Note: the PDK is modified. The flow below ran on IHP SG13G2 with a modified .lib file, in which the cells' delays, pin capacitances and power were randomly rescaled. The results are therefore not those of the original IHP SG13G2. The other PDK files (.lef, .gds, wire RC) are unchanged.

<file path="src/rtl/seg7_pkg.sv">
`default_nettype none
// ============================================================================
// seg7_pkg : segment encoding table and blanking constants for the scan driver
// Rev 1.0
// ============================================================================
package seg7_pkg;

  localparam logic [7:0] ANODE_OFF = 8'hFF;
  localparam logic [6:0] SEG_OFF   = 7'h7F;

  // Entry n is the active-low g..a pattern for hex digit n (entry 0 is rightmost).
  localparam logic [15:0][6:0] SEG7_TABLE = {
    7'b0001110, 7'b0000110, 7'b0100001, 7'b1000110,
    7'b0000011, 7'b0001000, 7'b0010000, 7'b0000000,
    7'b1111000, 7'b0000010, 7'b0010010, 7'b0011001,
    7'b0110000, 7'b0100100, 7'b1111001, 7'b1000000
  };

  function automatic logic [6:0] seg7_enc(input logic [3:0] nibble);
    return SEG7_TABLE[nibble];
  endfunction

endpackage
`default_nettype wire

</file>
<file path="src/rtl/seg7_prescaler.sv">
`default_nettype none
// ============================================================================
// seg7_prescaler : slot timer (pre) and digit index (idx) with slot/frame strobes
// Rev 1.0
// ============================================================================
module seg7_prescaler
  import seg7_pkg::*;
#(
  parameter int REFRESH_DIV = 100000,
  parameter int PRE_W       = $clog2(REFRESH_DIV)
) (
  input  logic             clk,
  input  logic             rst,
  output logic [PRE_W-1:0] pre,
  output logic [2:0]       idx,
  output logic             slot_end,
  output logic             frame_end
);

  localparam logic [PRE_W-1:0] c_PRE_LAST = PRE_W'(REFRESH_DIV - 1);

  logic [PRE_W-1:0] r_pre;
  logic [2:0]       r_idx;

  always_ff @(posedge clk or posedge rst) begin
    if (rst) begin
      r_pre <= '0;
      r_idx <= '0;
    end else if (slot_end) begin
      r_pre <= '0;
      r_idx <= r_idx + 3'd1;
    end else begin
      r_pre <= r_pre + PRE_W'(1);
    end
  end

  assign slot_end  = (r_pre == c_PRE_LAST);
  assign frame_end = slot_end && (r_idx == 3'd7);
  assign pre       = r_pre;
  assign idx       = r_idx;

endmodule
`default_nettype wire

</file>
<file path="src/rtl/seg7_scan_driver.sv">
`default_nettype none
// ============================================================================
// seg7_scan_driver : 8-digit common-anode 7-segment scanner with frame-synchronous
//                    value update, leading-zero suppression and ghost blanking
// Rev 1.0
// ============================================================================
module seg7_scan_driver
  import seg7_pkg::*;
#(
  parameter int REFRESH_DIV  = 100000,
  parameter int BLANK_CYCLES = 1000
) (
  input  logic        CLK100MHZ,
  input  logic        CPU_RESET,
  input  logic [31:0] value,
  input  logic        value_valid,
  input  logic [7:0]  dp_mask,
  input  logic        lz_en,
  output logic [7:0]  anode,
  output logic [6:0]  cathode,
  output logic        dp,
  output logic        frame_done
);

  localparam int               PRE_W   = $clog2(REFRESH_DIV);
  localparam logic [PRE_W-1:0] c_BLANK = PRE_W'(BLANK_CYCLES);

  logic [PRE_W-1:0] w_pre;
  logic [2:0]       w_idx;
  logic             w_slot_end;
  logic             w_frame_end;
  logic             w_unused_slot_end;

  seg7_prescaler #(
    .REFRESH_DIV (REFRESH_DIV),
    .PRE_W       (PRE_W)
  ) u_prescaler (
    .clk       (CLK100MHZ),
    .rst       (CPU_RESET),
    .pre       (w_pre),
    .idx       (w_idx),
    .slot_end  (w_slot_end),
    .frame_end (w_frame_end)
  );

  assign w_unused_slot_end = w_slot_end;

  logic [31:0] r_cap_val,  r_disp_val;
  logic [7:0]  r_cap_dp,   r_disp_dp;
  logic        r_cap_lz,   r_disp_lz;

  // disp reads the pre-edge cap, so a strobe on the boundary cycle waits one frame.
  always_ff @(posedge CLK100MHZ or posedge CPU_RESET) begin
    if (CPU_RESET) begin
      r_cap_val  <= '0;
      r_cap_dp   <= '0;
      r_cap_lz   <= 1'b0;
      r_disp_val <= '0;
      r_disp_dp  <= '0;
      r_disp_lz  <= 1'b0;
    end else begin
      if (value_valid) begin
        r_cap_val <= value;
        r_cap_dp  <= dp_mask;
        r_cap_lz  <= lz_en;
      end
      if (w_frame_end) begin
        r_disp_val <= r_cap_val;
        r_disp_dp  <= r_cap_dp;
        r_disp_lz  <= r_cap_lz;
      end
    end
  end

  // Bit k set when nibbles k..7 of the displayed value are all zero.
  logic [7:0] w_upper_zero;
  for (genvar k = 0; k < 8; k++) begin : g_upper_zero
    assign w_upper_zero[k] = (r_disp_val[31:4*k] == '0);
  end

  logic [3:0] w_nibble;
  logic       w_digit_blank;
  logic       w_lit;

  assign w_nibble      = r_disp_val[{w_idx, 2'b00} +: 4];
  assign w_digit_blank = r_disp_lz && (w_idx != 3'd0) && w_upper_zero[w_idx];
  assign w_lit         = (w_pre >= c_BLANK);

  logic [7:0] r_anode;
  logic [6:0] r_cathode;
  logic       r_dp;
  logic       r_frame_done;

  always_ff @(posedge CLK100MHZ or posedge CPU_RESET) begin
    if (CPU_RESET) begin
      r_anode      <= ANODE_OFF;
      r_cathode    <= SEG_OFF;
      r_dp         <= 1'b1;
      r_frame_done <= 1'b0;
    end else begin
      r_frame_done <= w_frame_end;
      if (!w_lit) begin
        r_anode   <= ANODE_OFF;
        r_cathode <= SEG_OFF;
        r_dp      <= 1'b1;
      end else begin
        r_anode <= ~(8'd1 << w_idx);
        if (w_digit_blank) begin
          r_cathode <= SEG_OFF;
          r_dp      <= 1'b1;
        end else begin
          r_cathode <= seg7_enc(w_nibble);
          r_dp      <= ~r_disp_dp[w_idx];
        end
      end
    end
  end

  assign anode      = r_anode;
  assign cathode    = r_cathode;
  assign dp         = r_dp;
  assign frame_done = r_frame_done;

endmodule
`default_nettype wire

</file>
<file path="config.mk">
export PLATFORM = ihp-sg13g2
export DESIGN_NAME = seg7_scan_driver
export DESIGN_NICKNAME = d
export VERILOG_FILES = /design/src/rtl/seg7_pkg.sv /design/src/rtl/seg7_prescaler.sv /design/src/rtl/seg7_scan_driver.sv
export SDC_FILE = /design/constraint.sdc
export NUM_CORES = 1
export LEC_CHECK = 0
export ABC_AREA = 1
export BUFFER_PORTS_ARGS = -buffer_cell sg13g2_buf_2
export CAP_MARGIN = 15
export CORE_MARGIN = 22
export CORE_UTILIZATION = 35
export DETAILED_ROUTE_END_ITERATION = 8
export GPL_ROUTABILITY_DRIVEN = 0
export LIB_FILES = /design/modified/sg13g2_stdcell_typ_1p20V_25C.lib
export PLACE_DENSITY = 0.55
export SYNTH_ARGS = -nofsm -noshare
export SYNTH_HDL_FRONTEND = slang
export SYNTH_SLANG_ARGS = --single-unit
export TNS_END_PERCENT = 20
</file>
<file path="constraint.sdc">
create_clock -name CLK100MHZ -period 5.4 [get_ports CLK100MHZ]
set_input_delay 1.08 -clock CLK100MHZ [delete_from_list [all_inputs] [get_ports CLK100MHZ]]
set_output_delay 1.08 -clock CLK100MHZ [all_outputs]
set_load 0.02 [all_outputs]
</file>
<file path="ihp-sg13g2_excerpts/config.mk">
# Excerpt of ihp-sg13g2/config.mk
# A value set with ?= is a default, which the design's own settings replace.
export DONT_USE_CELLS += \
sg13g2_lgcp_1 \
sg13g2_sighold \
sg13g2_slgcp_1 \
sg13g2_dfrbp_2
export MIN_ROUTING_LAYER    ?= Metal2
export MAX_ROUTING_LAYER    ?= Metal5
</file>
<file path="ihp-sg13g2_excerpts/tech.lef">
# Excerpt of ihp-sg13g2/lef/sg13g2_tech.lef
LAYER Metal1
  TYPE ROUTING ;
  DIRECTION HORIZONTAL ;
  PITCH 0.42 ;
  WIDTH 0.16 ;
END Metal1
LAYER Metal2
  TYPE ROUTING ;
  DIRECTION VERTICAL ;
  PITCH 0.48 ;
  WIDTH 0.20 ;
END Metal2
LAYER Metal3
  TYPE ROUTING ;
  DIRECTION HORIZONTAL ;
  PITCH 0.42 ;
  WIDTH 0.20 ;
END Metal3
LAYER Metal4
  TYPE ROUTING ;
  DIRECTION VERTICAL ;
  PITCH 0.48 ;
  WIDTH 0.20 ;
END Metal4
LAYER Metal5
  TYPE ROUTING ;
  DIRECTION HORIZONTAL ;
  PITCH 0.42 ;
  WIDTH 0.20 ;
END Metal5
# Excerpt of ihp-sg13g2/lef/sg13g2_stdcell.lef
SITE CoreSite
  CLASS CORE ;
  SIZE 0.48 BY 3.78 ;
END CoreSite
</file>
<file path="ihp-sg13g2_excerpts/setRC.tcl">
# Excerpt of ihp-sg13g2/setRC.tcl
# Resistance in kohm and capacitance in pF, per um of wire. Final timing uses extracted values instead.
set_layer_rc -layer Metal2 -resistance 2.53519E-03 -capacitance 1.69121E-04
set_layer_rc -layer Metal3 -resistance 1.54329E-03 -capacitance 1.82832E-04
set_layer_rc -layer Metal4 -resistance 6.31424E-04 -capacitance 1.66454E-04
set_layer_rc -layer Metal5 -resistance 6.84051E-04 -capacitance 8.57431E-05
set_wire_rc -signal -resistance 2.07259E-03 -capacitance 1.73072E-04
set_wire_rc -clock -resistance 2.48603E-03 -capacitance 1.44812E-04
</file>
<file path="ihp-sg13g2_excerpts/modified/cells.lib">
/* Modified .lib (not the original IHP SG13G2 values) */
/* An excerpt, not the whole library; the values are the modified ones that the flow read. It holds,
   for a selection of cell families, the type with the most instances after synthesis of run 1. Some
   cells of the worst setup path after layout of run 1 are included. Some of that path's arcs have
   their delay table, with only the index points near the path's slews and loads. The other tables
   are samples, cut to their first index points. Everything else is left out. */
/* /design/modified/sg13g2_stdcell_typ_1p20V_25C.lib (modified) */
library (sg13g2_stdcell_typ_1p20V_25C) {
  delay_model : table_lookup;
  capacitive_load_unit (1,pf);
  leakage_power_unit : "1pW";
  time_unit : "1ns";
  voltage_unit : "1V";
  nom_voltage : 1.2;
  power_lut_template (POWER_7x7ds1) {
    variable_1 : input_transition_time;
    variable_2 : total_output_net_capacitance;
  }
  lu_table_template (TIMING_DELAY_7x7ds1) {
    variable_1 : input_net_transition;
    variable_2 : total_output_net_capacitance;
  }
  power_lut_template (passive_POWER_7x1ds1) {
    variable_1 : input_transition_time;
  }
  cell (sg13g2_a21oi_1) {
    area : 9.072;
    cell_leakage_power : 121.346;
    pin (Y) {
      direction : "output";
      function : "!((A1*A2)+B1)";
      timing () {
        related_pin : "A1";
        timing_sense : negative_unate;
        timing_type : combinational;
        cell_rise (TIMING_DELAY_7x7ds1) {
          index_1 ("0.0186, 0.0966");
          index_2 ("0.001, 0.0234, 0.039");
          values ( \
            "0.0572304, 0.218018, 0.327858", \
            "0.0886303, 0.257618, 0.367975" \
          );
        }
      }
    }
    pin (A1) {
      direction : "input";
      capacitance : 0.00313448;
    }
    pin (A2) {
      direction : "input";
      capacitance : 0.00317147;
    }
    pin (B1) {
      direction : "input";
      capacitance : 0.00299342;
    }
  }
  cell (sg13g2_and3_1) {
    area : 12.7008;
    cell_leakage_power : 153.995;
    pin (X) {
      direction : "output";
      function : "(A*B*C)";
      timing () {
        related_pin : "A";
        timing_sense : positive_unate;
        timing_type : combinational;
        cell_rise (TIMING_DELAY_7x7ds1) {
          index_1 ("0.0186, 0.0966, 0.174");
          index_2 ("0.001, 0.0234");
          values ( \
            "0.113275, 0.20854", \
            "0.153342, 0.249251", \
            "0.18251, 0.280353" \
          );
        }
      }
    }
    pin (A) {
      direction : "input";
      capacitance : 0.00256108;
    }
    pin (B) {
      direction : "input";
      capacitance : 0.00253955;
    }
    pin (C) {
      direction : "input";
      capacitance : 0.0025477;
    }
  }
  cell (sg13g2_buf_1) {
    area : 7.2576;
    cell_leakage_power : 70.6029;
    pin (X) {
      direction : "output";
      function : "A";
      timing () {
        related_pin : "A";
        timing_sense : positive_unate;
        timing_type : combinational;
        cell_fall (TIMING_DELAY_7x7ds1) {
          index_1 ("0.0186, 0.0966, 0.174, 0.3294, 0.6408, 1.263");
          index_2 ("0.001, 0.0234, 0.039, 0.0648");
          values ( \
            "0.061657, 0.126232, 0.167046, 0.234197", \
            "0.100013, 0.166299, 0.207189, 0.274394", \
            "0.123343, 0.191253, 0.232271, 0.299655", \
            "0.155288, 0.227669, 0.268576, 0.336035", \
            "0.197344, 0.277608, 0.318556, 0.385854", \
            "0.248397, 0.342701, 0.385137, 0.452878" \
          );
        }
      }
    }
    pin (A) {
      direction : "input";
      capacitance : 0.00219549;
    }
  }
  cell (sg13g2_dfrbpq_1) {
    area : 48.9888;
    cell_leakage_power : 500.306;
    pin (Q) {
      direction : "output";
      function : "IQ";
      timing () {
        related_pin : "CLK";
        timing_sense : non_unate;
        timing_type : rising_edge;
        cell_rise (TIMING_DELAY_7x7ds1) {
          index_1 ("0.0186, 0.0966");
          index_2 ("0.001, 0.0234");
          values ( \
            "0.159438, 0.225987", \
            "0.197761, 0.264896" \
          );
        }
      }
    }
    pin (CLK) {
      direction : "input";
      capacitance : 0.00329592;
      internal_power () {
        rise_power (passive_POWER_7x1ds1) {
          index_1 ("0.0186, 0.0966, 0.174");
          values ( \
            "0.0133666, 0.0128992, 0.0129311" \
          );
        }
      }
    }
    pin (D) {
      direction : "input";
      capacitance : 0.00168935;
    }
    pin (RESET_B) {
      direction : "input";
      capacitance : 0.00605313;
    }
    ff (IQ,IQN) {
      clear : "RESET_B'";
      clocked_on : "CLK";
      next_state : "D";
    }
  }
  cell (sg13g2_inv_1) {
    area : 5.4432;
    cell_leakage_power : 42.8422;
    pin (Y) {
      direction : "output";
      function : "!(A)";
    }
    pin (A) {
      direction : "input";
      capacitance : 0.00332624;
    }
  }
  cell (sg13g2_inv_2) {
    area : 7.2576;
    pin (Y) {
      direction : "output";
      function : "!(A)";
      timing () {
        related_pin : "A";
        timing_sense : negative_unate;
        timing_type : combinational;
        cell_fall (TIMING_DELAY_7x7ds1) {
          index_1 ("0.0966, 0.174");
          index_2 ("0.001, 0.0468");
          values ( \
            "0.0612504, 0.209876", \
            "0.0769023, 0.27063" \
          );
        }
      }
    }
    pin (A) {
      direction : "input";
      capacitance : 0.00658286;
    }
  }
  cell (sg13g2_nand2_1) {
    area : 7.2576;
    cell_leakage_power : 68.2463;
    pin (Y) {
      direction : "output";
      function : "!(A*B)";
      internal_power () {
        related_pin : "B";
        rise_power (POWER_7x7ds1) {
          index_1 ("0.0186, 0.0966, 0.174");
          index_2 ("0.001, 0.0234");
          values ( \
            "0.00226342, 0.00243461", \
            "0.00208641, 0.00227666", \
            "0.0022214, 0.0022051" \
          );
        }
      }
    }
    pin (A) {
      direction : "input";
      capacitance : 0.00239532;
    }
    pin (B) {
      direction : "input";
      capacitance : 0.00247184;
    }
  }
  cell (sg13g2_nand3_1) {
    area : 9.072;
    pin (Y) {
      direction : "output";
      function : "!(A*B*C)";
      timing () {
        related_pin : "A";
        timing_sense : negative_unate;
        timing_type : combinational;
        cell_fall (TIMING_DELAY_7x7ds1) {
          index_1 ("0.3294, 0.6408, 1.263");
          index_2 ("0.0234, 0.039");
          values ( \
            "0.392121, 0.524316", \
            "0.506128, 0.66435", \
            "0.67021, 0.872331" \
          );
        }
      }
    }
    pin (A) {
      direction : "input";
      capacitance : 0.00239021;
    }
    pin (B) {
      direction : "input";
      capacitance : 0.00249788;
    }
    pin (C) {
      direction : "input";
      capacitance : 0.00247271;
    }
  }
  cell (sg13g2_nor2_1) {
    area : 7.2576;
    cell_leakage_power : 78.7773;
    pin (Y) {
      direction : "output";
      function : "!(A+B)";
    }
    pin (A) {
      direction : "input";
      capacitance : 0.00328393;
    }
    pin (B) {
      direction : "input";
      capacitance : 0.00315258;
    }
  }
  cell (sg13g2_nor3_2) {
    area : 16.3296;
    pin (Y) {
      direction : "output";
      function : "!(A+B+C)";
      timing () {
        related_pin : "C";
        timing_sense : negative_unate;
        timing_type : combinational;
        cell_rise (TIMING_DELAY_7x7ds1) {
          index_1 ("0.0186, 0.0966, 0.174, 0.3294");
          index_2 ("0.001, 0.0468");
          values ( \
            "0.04352, 0.238314", \
            "0.0653558, 0.265869", \
            "0.0787636, 0.294641", \
            "0.0971847, 0.35044" \
          );
        }
      }
    }
    pin (A) {
      direction : "input";
      capacitance : 0.00622047;
    }
    pin (B) {
      direction : "input";
      capacitance : 0.00621194;
    }
    pin (C) {
      direction : "input";
      capacitance : 0.0060176;
    }
  }
  cell (sg13g2_o21ai_1) {
    area : 9.072;
    cell_leakage_power : 79.7832;
    pin (Y) {
      direction : "output";
      function : "!((A1+A2)*B1)";
      timing () {
        related_pin : "A2";
        timing_sense : negative_unate;
        timing_type : combinational;
        cell_rise (TIMING_DELAY_7x7ds1) {
          index_1 ("0.0966, 0.174, 0.3294");
          index_2 ("0.001, 0.0234, 0.039");
          values ( \
            "0.130088, 0.372948, 0.53238", \
            "0.160642, 0.424457, 0.584536", \
            "0.204722, 0.520208, 0.689721" \
          );
        }
      }
      internal_power () {
        related_pin : "B1";
        rise_power (POWER_7x7ds1) {
          index_1 ("0.0186, 0.0966, 0.174");
          index_2 ("0.001, 0.0234");
          values ( \
            "0.0021922, 0.00285698", \
            "0.00199367, 0.00255146", \
            "0.00218561, 0.00236421" \
          );
        }
      }
    }
    pin (A1) {
      direction : "input";
      capacitance : 0.00387728;
    }
    pin (A2) {
      direction : "input";
      capacitance : 0.00384169;
    }
    pin (B1) {
      direction : "input";
      capacitance : 0.00369107;
    }
  }
  cell (sg13g2_xnor2_1) {
    area : 14.5152;
    cell_leakage_power : 163.604;
    pin (Y) {
      direction : "output";
      function : "!(A^B)";
      timing () {
        related_pin : "A";
        timing_sense : non_unate;
        timing_type : combinational;
        cell_rise (TIMING_DELAY_7x7ds1) {
          index_1 ("0.0186, 0.0966");
          index_2 ("0.001, 0.0234");
          values ( \
            "0.0745227, 0.255389", \
            "0.112255, 0.299459" \
          );
        }
      }
    }
    pin (A) {
      direction : "input";
      capacitance : 0.00624019;
    }
    pin (B) {
      direction : "input";
      capacitance : 0.00564802;
    }
  }
}
</file>
# results with the modified .lib
==> After elaboration in Yosys (flattened, before gate mapping) <==
Memory sizes are Yosys's and may differ from the RTL's.
Index checks and enable logic that the tools add are counted.
{ "word_totals": {"ff_bits": 119, "romBits": 112, "inputBits": 44, "output_inout_bits": 17, "word_cells": 47, "mem_count": 1} }
{ "memory_table": {"columns": ["memory", "depth", "word_bits", "rd", "rd_clocked_by_memory_dff", "write_ports", "line_no", "rtl"], "rows": [
  ["(no name shown)", 16, 7, 1, 0, 0, "seg7_pkg.sv:20", "return SEG7_TABLE[nibble];"]
]} }
{ "classes": {"n_addsub": 2, "n_lt_le_gt_ge": 3, "eq_ne": 2, "n_shift": 2, "muxes": 11, "bitwise_logic": 2, "reduce_logical": 12} }
{ "op_table": {"columns": ["op", "count"], "rows": [
  ["logical NOT 32 bit", 1],
  ["variable part select 32 x 6 -> 4 bit", 1],
  ["logical NOT 28 bit", 1],
  ["logical NOT 24 bit", 1],
  ["2-to-1 mux 7 bit", 3],
  ["logical NOT 20 bit", 1],
  ["adder 17 x 1 -> 17 bit, second input constant", 1],
  ["equality test 17 bit, second input constant", 1],
  [">= comparator 17 x 10 -> 1 bit, second input constant", 1],
  ["2-to-1 mux 17 bit", 1],
  ["logical NOT 16 bit", 1],
  ["logical NOT 12 bit", 1],
  ["logical NOT 8 bit", 1],
  ["2-to-1 mux 8 bit", 1],
  ["NOT 8 bit", 1],
  ["<< shifter 1 x 3 -> 8 bit, first input constant", 1],
  ["binary-select mux 1 bit (select 3 bit)", 2],
  ["less-than comparator 4 x 5 -> 1 bit, second input constant", 1],
  ["logical NOT 4 bit", 1],
  ["less-than comparator 3 x 4 -> 1 bit, second input constant", 1],
  ["2-to-1 mux 1 bit", 4],
  ["adder 3 x 1 -> 3 bit, second input constant", 1],
  ["equality test 3 bit, second input constant", 1],
  ["logical AND 1 bit", 3],
  ["2 further kinds", 2]
]} }

==> Longest topological paths before layout <==
Gate-level depths: netlist of run 1.
{ "depth": {"ltp_word": 6, "ltp_mapped": 13, "mapped_depth_nobuf": 12} }

==> Hierarchy <==
Synthesis of run 1 repeated with hierarchy kept, for this count alone.
{ "hier_totals": {"hier_cells": 631, "area_unflattened_um2": 10469.0} }
{ "modules_own_cells": {"columns": ["mod", "n_inst", "cells_each", "area_per_inst_um2", "seq_area_each_um2"], "rows": [
  ["seg7_scan_driver", 1, 536, 8821.5, 4849.9],
  ["seg7_prescaler", 1, 95, 1647.5, 979.8]
]} }

==> Worst setup path after synthesis of run 1 <==
OpenSTA, ideal clock, no wires.
{ "synth_timing": {"path_type": "input port to flip-flop", "start": "input port value_valid", "end": "register r_cap_dp[0]", "setup_time_ns": 0.141, "arrival_ns": 1.583, "required_time_ns": 5.259, "path_slack_ns": 3.676, "path_stages": 3, "n_path_buf": 2, "cell_sequence": "buf_1 > buf_1 > o21ai_1"} }
{ "synth_lines": {"columns": ["item", "line_no", "rtl"], "rows": [
  ["start: declaration", "seg7_scan_driver.sv:16", "input logic value_valid,"],
  ["end signal: assignment", "seg7_scan_driver.sv:64", "r_cap_dp <= dp_mask;"],
  ["end: declaration", "seg7_scan_driver.sv:49", "logic [7:0] r_cap_dp, r_disp_dp;"]
]} }
No word-level cell between the ends.

==> Worst setup path after layout of run 1 <==
{ "layout_timing": {"start": "register u_prescaler.r_pre[0] (netlist: u_prescaler.pre[0])", "end": "register r_disp_val[9]"} }
{ "layout_between": {"elab_chain_cells": 2} }
{ "layout_rtl": {"columns": ["item", "line_no", "rtl"], "rows": [
  ["start: declaration", "seg7_prescaler.sv:22", "logic [PRE_W-1:0] r_pre;"],
  ["start signal: assignment", "seg7_prescaler.sv:33", "r_pre <= r_pre + PRE_W'(1);"],
  ["equality test 17 bit", "seg7_prescaler.sv:37", "assign slot_end = (r_pre == c_PRE_LAST);"],
  ["logical AND 1 bit", "seg7_prescaler.sv:38", "assign frame_end = slot_end && (r_idx == 3'd7);"],
  ["end signal: assignment", "seg7_scan_driver.sv:68", "r_disp_val <= r_cap_val;"],
  ["end: declaration", "seg7_scan_driver.sv:48", "logic [31:0] r_cap_val, r_disp_val;"]
]} }
No other way between the ends.
A chain may end at the register's enable or synchronous reset.

==> Cells and area after synthesis of run 1, for the excerpt's cell types <==
{ "synth_cells_by_type": {"columns": ["cell_type", "count", "area_um2"], "rows": [
  ["nand2_1", 146, 1059.6],
  ["dfrbpq_1", 119, 5829.7],
  ["inv_1", 87, 473.6],
  ["o21ai_1", 86, 780.2],
  ["nor2_1", 68, 493.5],
  ["a21oi_1", 12, 108.9],
  ["nand3_1", 10, 90.7],
  ["buf_1", 9, 65.3],
  ["xnor2_1", 5, 72.6],
  ["inv_2", 4, 29.0],
  ["nor3_2", 1, 16.3],
  ["and3_1", 1, 12.7],
  ["types not in the excerpt (17)", 75, 974.3],
  ["all cells", 623, 10006.3]
]} }

==> Cell delays on the worst setup path of the routed design of run 1 <==
Loads are pin plus wire capacitance. Wire resistance can move a delay away from a plain table lookup.
{ "layout_path_start": {"path_type": "flip-flop to flip-flop", "launch_clock_arrival_ns": 0.4338} }
{ "layout_arcs": {"columns": ["cell_type", "arc", "edges", "input_wire_delay_ns", "in_slew_ns", "load_pF", "arc_delay_ns"], "rows": [
  ["dfrbpq_1", "CLK -> Q", "rise -> rise", 0.0000, 0.0272, 0.0178, 0.2134],
  ["nand2_2", "A -> Y", "rise -> fall", 0.0002, 0.0816, 0.0230, 0.1269],
  ["nor3_2", "C -> Y", "fall -> rise", 0.0005, 0.1089, 0.0208, 0.1550],
  ["inv_2", "A -> Y", "rise -> fall", 0.0002, 0.1572, 0.0068, 0.0969],
  ["nor4_2", "A -> Y", "fall -> rise", 0.0001, 0.0674, 0.0372, 0.3237],
  ["nand3_1", "A -> Y", "rise -> fall", 0.0006, 0.3407, 0.0315, 0.4649],
  ["buf_1", "A -> X", "fall -> fall", 0.0007, 0.3965, 0.0199, 0.2267],
  ["buf_1", "A -> X", "fall -> fall", 0.0002, 0.0904, 0.0269, 0.1721],
  ["buf_1", "A -> X", "fall -> fall", 0.0004, 0.1050, 0.0282, 0.1814],
  ["buf_1", "A -> X", "fall -> fall", 0.0002, 0.1095, 0.0284, 0.1835],
  ["o21ai_1", "A2 -> Y", "fall -> rise", 0.0002, 0.1104, 0.0044, 0.1723]
]} }
{ "layout_capture": {"arrival_ns": 2.7540, "required_time_ns": 5.6788, "path_slack_ns": 2.9248} }

# results with the modified .lib
==> out/summary.txt, run 1 <==
VDD IR max: 4300 uV
slew margin rel.: 0.842
CP Class: register to register
failing checks: fanout limit
Post-Syn Area per Cell: 16.1 um2
final wirelength: 17.4 mm
area share of the largest cell type after synthesis: 0.583
die height: 213 um
Antenna Nets Post-Route: 0
part of the power in registers: 0.510
actual slew at the worst max-slew pin: 0.396 ns
Synth area leader: dfrbpq_1
Logic pwr share: 0.020
IO Pins: 61
total track usage: 0.0535
starting density of the core: 0.356
Cell Rows: 44
Pre-Repair DR Iteration Count: 4
die width: 213 um
Avg Vias per Cell: 5.57
worst skew pair latency: 0.44 ns
Post-Syn Area: 10000 um2
Iter 0 DRT Violations: 118
Worst Setup Start Kind: register
Core Region: 28100 um2
first-pass GRT wire length: 27.8 mm
Final #Nets: 804
Routed WL per cell: 22.7 um
Num CTS Buffers: 49
worst-path fanout max: 8
initial antenna violation count: 0
ranking of synthesized cells by area: dfrbpq_1 (58%), nand2_1 (11%), o21ai_1 (7.8%)
tap cells: 0
DRC viols: 0
Pwr per Cell Area: 240 nW/um2
Cells after Synth: 623
HPWL Detailed: 13.4 mm
CP required: 5.68 ns
grt ovf: 0
f_max: 404 MHz
Critical Path AT: 2.75 ns
Critical Path End Type: register
Area growth syn-to-layout: 20.5%
RSZ-0062 raised after global routing: false
IO buf count: 60
largest net degree at the start of global routing: 17
Top FF cell, synth: dfrbpq_1
sw power: 393 uW
Setup Fix Bufs, Post-CTS: 0
pins over their fanout limit: 1
# diodes: 0
final cell count without fillers: 767
Syn. warnings: 1
max-slew violations: 0
root buf cell: buf_8
DP Cell Count: 709
syn_nets: 667
maxcap violations: 0
Final Skew: 0.0136 ns
CTS tree: done
#FFs+latches synth: 119
clock buffer depth: 3
via count: 4270
leakage: 0.792 uW
post-CTS sizing: 0
# fillers: 1733
vias in the first global route: 4498
Setup-failing EPs final: 0
Sw Share: 0.136
share of cells above drive strength 1: 0.164
clock tree sinks: 119
post-synthesis cell type count: 29
Fin. Hold Viols: 0
final core utilization: 0.429
die footprint: 45400 um2
Final period util: 0.458
min-delay worst type: register to register
H-tree depth: 5
Worst-path clk slew: 0.03 ns
TNS Setup: 0 ns
outcome: finished, violations left
Internal: 2500 uW
Clk pwr share: 0.470
sequential area share after synthesis: 0.583
Final min period: 2.48 ns
CTS Hold Bufs: 0
==> routing by layer <==
metal   track usage  routed length [um]  up-vias
Metal1            -                   -     2345
Metal2        0.126                8710     1861
Metal3       0.0917                8290       64
Metal4            0                 377        0
Metal5            0                   0        -
==> metrics by stage <==
stage | setup slack [ns] | instance area, um2 | power [uW] | hold slack, ns
2_1_floorplan | 1.92 | 10000 | 1530 | 0.284
3_5_place_dp | 2.70 | 10500 | 1550 | 0.319
6_report | 2.92 | 12100 | 2890 | 0.316
5_1_grt | 2.57 | 12100 | 2960 | 0.335
4_1_cts | 2.88 | 12100 | 2910 | 0.327
3_3_place_gp | 2.77 | 10500 | 1540 | 0.300
==> worst paths after layout <==
path / from / endpoint / slack [ns] / cells after the start
max in group asynchronous: CPU_RESET / r_cap_dp[3] / 3.18 / 6
hold / removal: u_prescaler.pre[1] / u_prescaler.pre[1] / 0.32 / 1
min in group asynchronous: CPU_RESET / r_disp_val[16] / 1.01 / 2
hold reg to reg: u_prescaler.pre[1] / u_prescaler.pre[1] / 0.32 / 1
setup / recovery: u_prescaler.pre[0] / r_disp_val[9] / 2.92 / 10
setup reg to reg: u_prescaler.pre[0] / r_disp_val[9] / 2.92 / 10
==> registers in the layout, summed over array words and instances (netlist names) <==
name             flops
r_disp_val          32
anode                8
u_prescaler.idx      3
u_prescaler.pre     17
dp                   1
cathode              7
r_cap_lz             1
r_cap_val           32
r_disp_lz            1
frame_done           1
r_disp_dp            8
r_cap_dp             8
==> cell usage after synthesis (4+ instances only) <==
| master | n |
|---|---|
| nand2_1 | 146 |
| dfrbpq_1 | 119 |
| inv_1 | 87 |
| o21ai_1 | 86 |
| nor2_1 | 68 |
| nor3_1 | 24 |
| a21oi_1 | 12 |
| nor2b_1 | 12 |
| nand3_1 | 10 |
| buf_1 | 9 |
| buf_8 | 6 |
| nor4_1 | 6 |
| xnor2_1 | 5 |
| inv_2 | 4 |
| nand2_2 | 4 |
==> placed cells by master, fill, tap and decap left out <==
cell type	n
nand2_1	146
dfrbpq_1	119
inv_1	95
o21ai_1	86
nor2_1	68
buf_2	60
buf_1	48
buf_8	33
nor3_1	24
buf_16	16
nor2b_1	12
a21oi_1	12
nand3_1	10
nor4_1	6
inv_2	5
xnor2_1	5
nand2_2	4
nand4_1	3
nor2_2	3
nor4_2	2
nand3b_1	2
a22oi_1	2
inv_4	1
nor3_2	1
inv_8	1
nand2b_1	1
xor2_1	1
and3_1	1
==> power by group through the flow <==
| stage | Clock [uW] | Sequential [uW] | Combinational [uW] |
|---|---|---|---|
| floorplan | 0 | 1490 | 34.6 |
| global placement | 0 | 1490 | 58.6 |
| detailed placement | 0 | 1490 | 60.6 |
| CTS | 1370 | 1470 | 60.9 |
| global route | 1420 | 1470 | 67.8 |
| finish | 1360 | 1470 | 59.1 |
==> logic make-up after synthesis <==
family,after synthesis,synth area share
compound gates,100,0.0910
flops,119,0.583
buf+inv,115,0.0927
simple gates,283,0.225
xor+xnor,6,0.00870
==> worst max-delay path, stage by stage (launching register included) <==
cell and delay [ns]:
dfrbpq_1 0.21, nand2_2 0.13, nor3_2 0.16, inv_2 0.10, nor4_2 0.32, nand3_1 0.46
buf_1 0.23, buf_1 0.17, buf_1 0.18, buf_1 0.18, o21ai_1 0.17
==> area by class of cell <==
cell class	instances	area, um2	share of cell area
Timing Repair Buffer	108	893	0.0740
Clock inverter	9	49.0	0.00406
Inverter	93	533	0.0442
Multi-Input combinational cell	389	3250	0.269
Sequential cell	119	5830	0.483
Clock buffer	49	1500	0.125
Note: power is estimated with default switching activity, not from simulation.
==> inputs of run 2 (changes only) <==
==> constraint.sdc (replaced) <==
create_clock -name CLK100MHZ -period 2 [get_ports CLK100MHZ]
set_input_delay 0.4 -clock CLK100MHZ [delete_from_list [all_inputs] [get_ports CLK100MHZ]]
set_output_delay 0.4 -clock CLK100MHZ [all_outputs]
set_load 0.02 [all_outputs]
# results with the modified .lib
==> run 2 against run 1 <==
Net effect:
- the flow still finishes with violations (fanout limit)
- power increased to 2.7 times the previous value
- fmax grew 40%
- critical path depth down 2
- die area unchanged
- count of clock-buffer cells in the layout stayed put
- first-iteration DRC count grew 36%
- critical endpoint is now r_disp_val[31]
- largest cell class unchanged
- largest power group unchanged
==> out/summary.txt, run 2 (same netlist as run 1, synthesis figures left out) <==
actual slew at the worst max-slew pin: 0.346 ns (was 0.396 ns)
Fin. Hold Viols: 0 (unchanged)
pins over their fanout limit: 1 (unchanged)
DRC viols: 0 (unchanged)
largest net degree at the start of global routing: 17 (unchanged)
Pre-Repair DR Iteration Count: 4 (unchanged)
Final #Nets: 816 (was 804)
Metal2 usage: 0.127 (was 0.126)
Critical Path End Type: register (unchanged)
first-pass GRT wire length: 28.2 mm (was 27.8 mm)
sw power: 1050 uW (was 393 uW)
Critical Path Start: u_prescaler.pre[14] (was u_prescaler.pre[0])
initial antenna violation count: 0 (unchanged)
Top Usage Layer GRT: Metal2 (unchanged)
CTS tree: done (unchanged)
Critical Path AT: 2.05 ns (was 2.75 ns)
min-delay worst type: input port to register (was register to register)
Iter 0 DRT Violations: 161 (was 118)
# fillers: 1728 (was 1733)
worst r2r src: u_prescaler.pre[14] (was u_prescaler.pre[0])
final wirelength: 17.2 mm (was 17.4 mm)
commonest non-fill, non-tap cell in the layout: nand2_1 (unchanged)
CP Class: register to register (unchanged)
outcome: finished, violations left (unchanged)
commonest cells after routing, fill and taps aside: nand2_1 (145), dfrbpq_1 (119), inv_1 (95) (was nand2_1 (146), dfrbpq_1 (119), inv_1 (95))
Pwr per Cell Area: 641 nW/um2 (was 240 nW/um2)
die width: 213 um (unchanged)
Worst-path clk slew: 0.03 ns (about the same)
f_max: 567 MHz (was 404 MHz)
Area growth syn-to-layout: 21.6% (was 20.5%)
Internal: 6740 uW (was 2500 uW)
clock buffer depth: 3 (unchanged)
worst skew pair latency: 0.44 ns (about the same)
CP required: 2.28 ns (was 5.68 ns)
hold path start: value[10] (was u_prescaler.pre[1])
Routed WL per cell: 22.1 um (was 22.7 um)
die height: 213 um (unchanged)
Core Region: 28100 um2 (unchanged)
total track usage: 0.0534 (was 0.0535)
Cell Rows: 44 (unchanged)
GR Layer Usage Metal4: 0.0000986 (was 0)
failing checks: fanout limit (unchanged)
leakage: 0.791 uW (was 0.792 uW)
IO buf count: 60 (unchanged)
Avg Vias per Cell: 5.54 (was 5.57)
Metal3 GRT Util: 0.0905 (was 0.0917)
starting density of the core: 0.356 (unchanged)
Antenna Nets Post-Route: 0 (unchanged)
Reg area: 5830 um2 (unchanged)
via count: 4314 (was 4270)
Final Skew: 0.00849 ns (was 0.0136 ns)
VDD IR max: 15100 uV (was 4300 uV)
IO Pins: 61 (unchanged)
Sw Share: 0.135 (was 0.136)
Final period util: 0.882 (was 0.458)
slew margin rel.: 0.862 (was 0.842)
Final min period: 1.76 ns (was 2.48 ns)
# diodes: 0 (unchanged)
root buf cell: buf_8 (unchanged)
Setup-failing EPs final: 0 (unchanged)
part of the power in registers: 0.510 (about the same)
share of cells above drive strength 1: 0.168 (was 0.164)
H-tree depth: 5 (unchanged)
max-slew violations: 0 (unchanged)
Num CTS Buffers: 49 (unchanged)
worst-path fanout max: 8 (unchanged)
RSZ-0062 raised after global routing: false (unchanged)
maxcap violations: 0 (unchanged)
footprint of the multi-input gates: 3260 um2 (was 3250 um2)
Worst Setup Start Kind: register (unchanged)
die footprint: 45400 um2 (unchanged)
vias in the first global route: 4611 (was 4498)
TNS Setup: 0 ns (unchanged)
grt ovf: 0 (unchanged)
final core utilization: 0.433 (was 0.429)
tap cells: 0 (unchanged)
Clk pwr share: 0.469 (was 0.470)
clock tree sinks: 119 (unchanged)
Logic pwr share: 0.021 (was 0.020)
HPWL Detailed: 13.2 mm (was 13.4 mm)
run 2: area by class of cell:
class                   count  area share
repair buffers            120      0.0814
clock buffers              49       0.124
flip-flops and latches    119       0.479
multi-input cells         389       0.268
inverters                  93      0.0441
clock inverters             9     0.00403
run 2: critical path, cell delays in order, from the launching register on:
cell	delay, ns
dfrbpq_1	0.21
inv_1	0.17
nand4_1	0.22
nor4_2	0.14
nand3_1	0.17
buf_1	0.17
buf_1	0.17
buf_1	0.19
o21ai_1	0.17
run 2: path summary, 6_finish.rpt:
path                       slack [ns]  depth (start not counted)                  to
setup / recovery                 0.24                          8      r_disp_val[31]
hold / removal                   0.18                          3       r_cap_val[10]
setup reg to reg                 0.24                          8      r_disp_val[31]
hold reg to reg                  0.31                          1  u_prescaler.pre[1]
max in group asynchronous        1.13                          4         r_cap_dp[6]
min in group asynchronous        0.29                          2      r_disp_val[21]
run 2: routing by layer:
layer	wire (um)	vias to the layer above
Metal1	-	2376
Metal2	8820	1884
Metal3	8090	54
Metal4	312	0
Metal5	0	-
run 2: repair_timing:
action | 4_1_cts | 5_1_grt
endpoints found under the hold margin | 0 | 0
gates resized for setup | 0 | 2
hold buffers | 0 | 0
endpoints found under the setup margin | 0 | 6
setup buffers | 0 | 0
run 2: power by group through the flow:
stage	Clock (uW)	Sequential, uW	Combinational (uW)
after global placement	0	4010	165
after CTS	3700	3980	169
after floorplan	0	4020	93.5
after detailed placement	0	4010	169
after global routing	3820	3980	190
final	3650	3980	165
run 2: metrics by stage:
stage / hold slack [ns] / setup slack [ns] / instance area (um2) / cells / power (uW)
floorplan: 0.284 / 0.261 / 10000 / 623 / 4110
global placement: 0.303 / 0.257 / 10600 / 721 / 4180
detailed placement: 0.304 / 0.184 / 10600 / 721 / 4180
CTS: 0.158 / 0.168 / 12200 / 779 / 7850
global route: 0.147 / 0.0103 / 12200 / 779 / 8000
finish: 0.182 / 0.236 / 12200 / 779 / 7800
==> inputs of run 3 (changes only) <==
--- a/config.mk
+++ b/config.mk
@@ -9,11 +9,12 @@
 export BUFFER_PORTS_ARGS = -buffer_cell sg13g2_buf_2
 export CAP_MARGIN = 15
 export CORE_MARGIN = 22
-export CORE_UTILIZATION = 35
+export CORE_UTILIZATION = 39
 export DETAILED_ROUTE_END_ITERATION = 8
 export GPL_ROUTABILITY_DRIVEN = 0
 export LIB_FILES = /design/modified/sg13g2_stdcell_typ_1p20V_25C.lib
-export PLACE_DENSITY = 0.55
+export PLACE_DENSITY = 0.6
+export SETUP_SLACK_MARGIN = 0.4
 export SYNTH_ARGS = -nofsm -noshare
 export SYNTH_HDL_FRONTEND = slang
 export SYNTH_SLANG_ARGS = --single-unit
# results with the modified .lib
==> run 3 against run 2 <==
Net effect:
- global-route usage up 0.36 points
- setup slack better by 0.20 ns
- non-clock buffer count rose by 16
- critical path type unchanged
- fmax rose by 13%
- first-iteration DRC count is 17% lower
- largest cell class unchanged
- the run still ends with fanout limit unresolved
==> out/summary.txt, run 3 (same netlist as run 1, synthesis figures left out) <==
die width: 204 um (was 213 um)
slew margin rel.: 0.870 (was 0.862)
WP depth: 9 (was 8)
Final period util: 0.780 (was 0.882)
share of cells above drive strength 1: 0.216 (was 0.168)
Critical Path End Type: register (unchanged)
DR WL Metal3: 7.71 mm (was 8.09 mm)
worst-path fanout max: 5 (was 8)
# diodes: 0 (unchanged)
Pwr per Cell Area: 624 nW/um2 (was 641 nW/um2)
Area growth syn-to-layout: 24.8% (was 21.6%)
initial antenna violation count: 0 (unchanged)
IO buf count: 60 (unchanged)
CP Class: register to register (unchanged)
Clk pwr share: 0.468 (was 0.469)
DRC viols: 0 (unchanged)
HPWL Detailed: 13.0 mm (was 13.2 mm)
Metal4 wire len: 226 um (was 312 um)
CTS tree: done (unchanged)
# fillers: 1447 (was 1728)
sw power: 1050 uW (about the same)
starting density of the core: 0.394 (was 0.356)
top sig layer: Metal4 (unchanged)
worst r2r src: u_prescaler.pre[0] (was u_prescaler.pre[14])
min-delay worst type: input port to register (unchanged)
root buf cell: buf_8 (unchanged)
part of the power in registers: 0.511 (was 0.510)
pins over their fanout limit: 1 (unchanged)
Final #Nets: 832 (was 816)
first-pass GRT wire length: 27.6 mm (was 28.2 mm)
CP bufs+invs: 1 (was 4)
Internal: 6740 uW (about the same)
CP endpoint: u_prescaler.pre[16] (was r_disp_val[31])
Worst Setup Start Kind: register (unchanged)
Setup-failing EPs final: 0 (unchanged)
f_max: 641 MHz (was 567 MHz)
Worst path max stage delay: 0.23 ns (was 0.22 ns)
Avg Vias per Cell: 5.48 (was 5.54)
Worst-path clk slew: 0.03 ns (about the same)
final core utilization: 0.492 (was 0.433)
maxcap violations: 0 (unchanged)
outcome: finished, violations left (unchanged)
Critical Path AT: 1.87 ns (was 2.05 ns)
IO Pins: 61 (unchanged)
H-tree depth: 5 (unchanged)
Num CTS Buffers: 49 (unchanged)
Pre-Repair DR Iteration Count: 4 (unchanged)
commonest non-fill, non-tap cell in the layout: nand2_1 (unchanged)
clock tree sinks: 119 (unchanged)
Iter 0 DRT Violations: 134 (was 161)
clock buffer depth: 3 (unchanged)
Routed WL per cell: 22.0 um (was 22.1 um)
CP required: 2.31 ns (was 2.28 ns)
Sw Share: 0.135 (about the same)
CTS Hold Bufs: 0 (unchanged)
Worst Reg-to-Reg Cells: 9 (was 8)
RSZ-0062 raised after global routing: true (was false)
CP delay by family, top: simple AND/OR/NAND/NOR gates (was buffers and inverters)
Metal2 WL: 9.56 mm (was 8.82 mm)
die footprint: 41700 um2 (was 45400 um2)
Slowest-stage cell, CP: nand3_1 (was nand4_1)
Fin. Hold Viols: 0 (unchanged)
Antenna Nets Post-Route: 0 (unchanged)
leakage: 0.661 uW (was 0.791 uW)
reg-to-reg slack, setup: 0.44 ns (was 0.24 ns)
via count: 4357 (was 4314)
end of the worst register-to-register path: u_prescaler.pre[16] (was r_disp_val[31])
max-slew violations: 0 (unchanged)
tap cells: 0 (unchanged)
final wirelength: 17.5 mm (was 17.2 mm)
worst skew pair latency: 0.44 ns (about the same)
Logic pwr share: 0.021 (about the same)
Core Region: 25400 um2 (was 28100 um2)
Final Skew: 0.0190 ns (was 0.00849 ns)
Cell Rows: 42 (was 44)
grt ovf: 0 (unchanged)
actual slew at the worst max-slew pin: 0.325 ns (was 0.346 ns)
failing checks: fanout limit (unchanged)
Critical Path Start: u_prescaler.pre[0] (was u_prescaler.pre[14])
Pwr Total: 7800 uW (about the same)
hold path cells: 3 (unchanged)
largest net degree at the start of global routing: 17 (unchanged)
commonest cells after routing, fill and taps aside: nand2_1 (143), dfrbpq_1 (113), inv_1 (88) (was nand2_1 (145), dfrbpq_1 (119), inv_1 (95))
vias in the first global route: 4521 (was 4611)
Reg area: 5840 um2 (was 5830 um2)
crit path cell chain: nand2_2 > nor3_2 > buf_1 > nand2_2 > nor4_2 > nand3_1 > nor3_1 > nor2b_1 > nor3_1 (was inv_1 > nand4_1 > nor4_2 > nand3_1 > buf_1 > buf_1 > buf_1 > o21ai_1)
TNS Setup: 0 ns (unchanged)
Final min period: 1.56 ns (was 1.76 ns)
footprint of the multi-input gates: 3290 um2 (was 3260 um2)
VDD IR max: 15400 uV (was 15100 uV)
die height: 204 um (was 213 um)
total track usage: 0.0570 (was 0.0534)
[run 3: cell count changes in the layout (fill, tap and decap cells not counted), sizes merged]
cell / change
buf: +16
[run 3: per-stage QoR]
step | area (um2) | hold slack (ns) | instances | setup WS [ns]
2_1_floorplan | 10000 | 0.284 | 623 | 0.498
3_3_place_gp | 10600 | 0.304 | 716 | 0.266
3_5_place_dp | 10600 | 0.302 | 716 | 0.179
4_1_cts | 12200 | 0.146 | 781 | 0.365
5_1_grt | 12500 | 0.121 | 795 | 0.262
6_report | 12500 | 0.177 | 795 | 0.440
[run 3: cell type report]
cell class | instances | area share
flip-flops and latches | 119 | 0.468
repair buffers | 136 | 0.0993
clock buffers | 49 | 0.120
clock inverters | 9 | 0.00392
inverters | 93 | 0.0458
multi-input cells | 389 | 0.263
[run 3: worst min path at each step]
stage | start | to | slack [ns]
floorplan | u_prescaler.pre[1] | u_prescaler.pre[1] | 0.28
global placement | u_prescaler.pre[1] | u_prescaler.pre[1] | 0.30
detailed placement | u_prescaler.pre[1] | u_prescaler.pre[1] | 0.30
CTS | dp_mask[7] | r_cap_dp[7] | 0.15
global route | dp_mask[7] | r_cap_dp[7] | 0.12
finish | dp_mask[7] | r_cap_dp[7] | 0.18
[run 3: routing by layer]
layer / global-route usage / vias to the layer above
Metal5: 0 / -
Metal4: 0 / 0
Metal3: 0.0927 / 56
Metal2: 0.141 / 1896
Metal1: - / 2405
[run 3: repair_timing]
action	CTS	global route
gates resized for setup	9	39
setup endpoints to repair	45	52
pin swaps	2	18
setup buffers	7	14
[run 3: power groups by stage]
stage | clock network, uW | registers [uW] | logic, uW
6_report | 3650 | 3980 | 166
5_1_grt | 3810 | 3980 | 190
4_1_cts | 3690 | 3980 | 170
3_5_place_dp | 0 | 4010 | 169
3_3_place_gp | 0 | 4010 | 165
2_1_floorplan | 0 | 4010 | 93.8
[run 3: worst reg2reg max path: cells and delay by family (launching register included)]
family | cells | stage delay, ns
AND/OR/NAND/NOR | 8 | 1.08
flip-flops | 1 | 0.22
buffers and inverters | 1 | 0.13
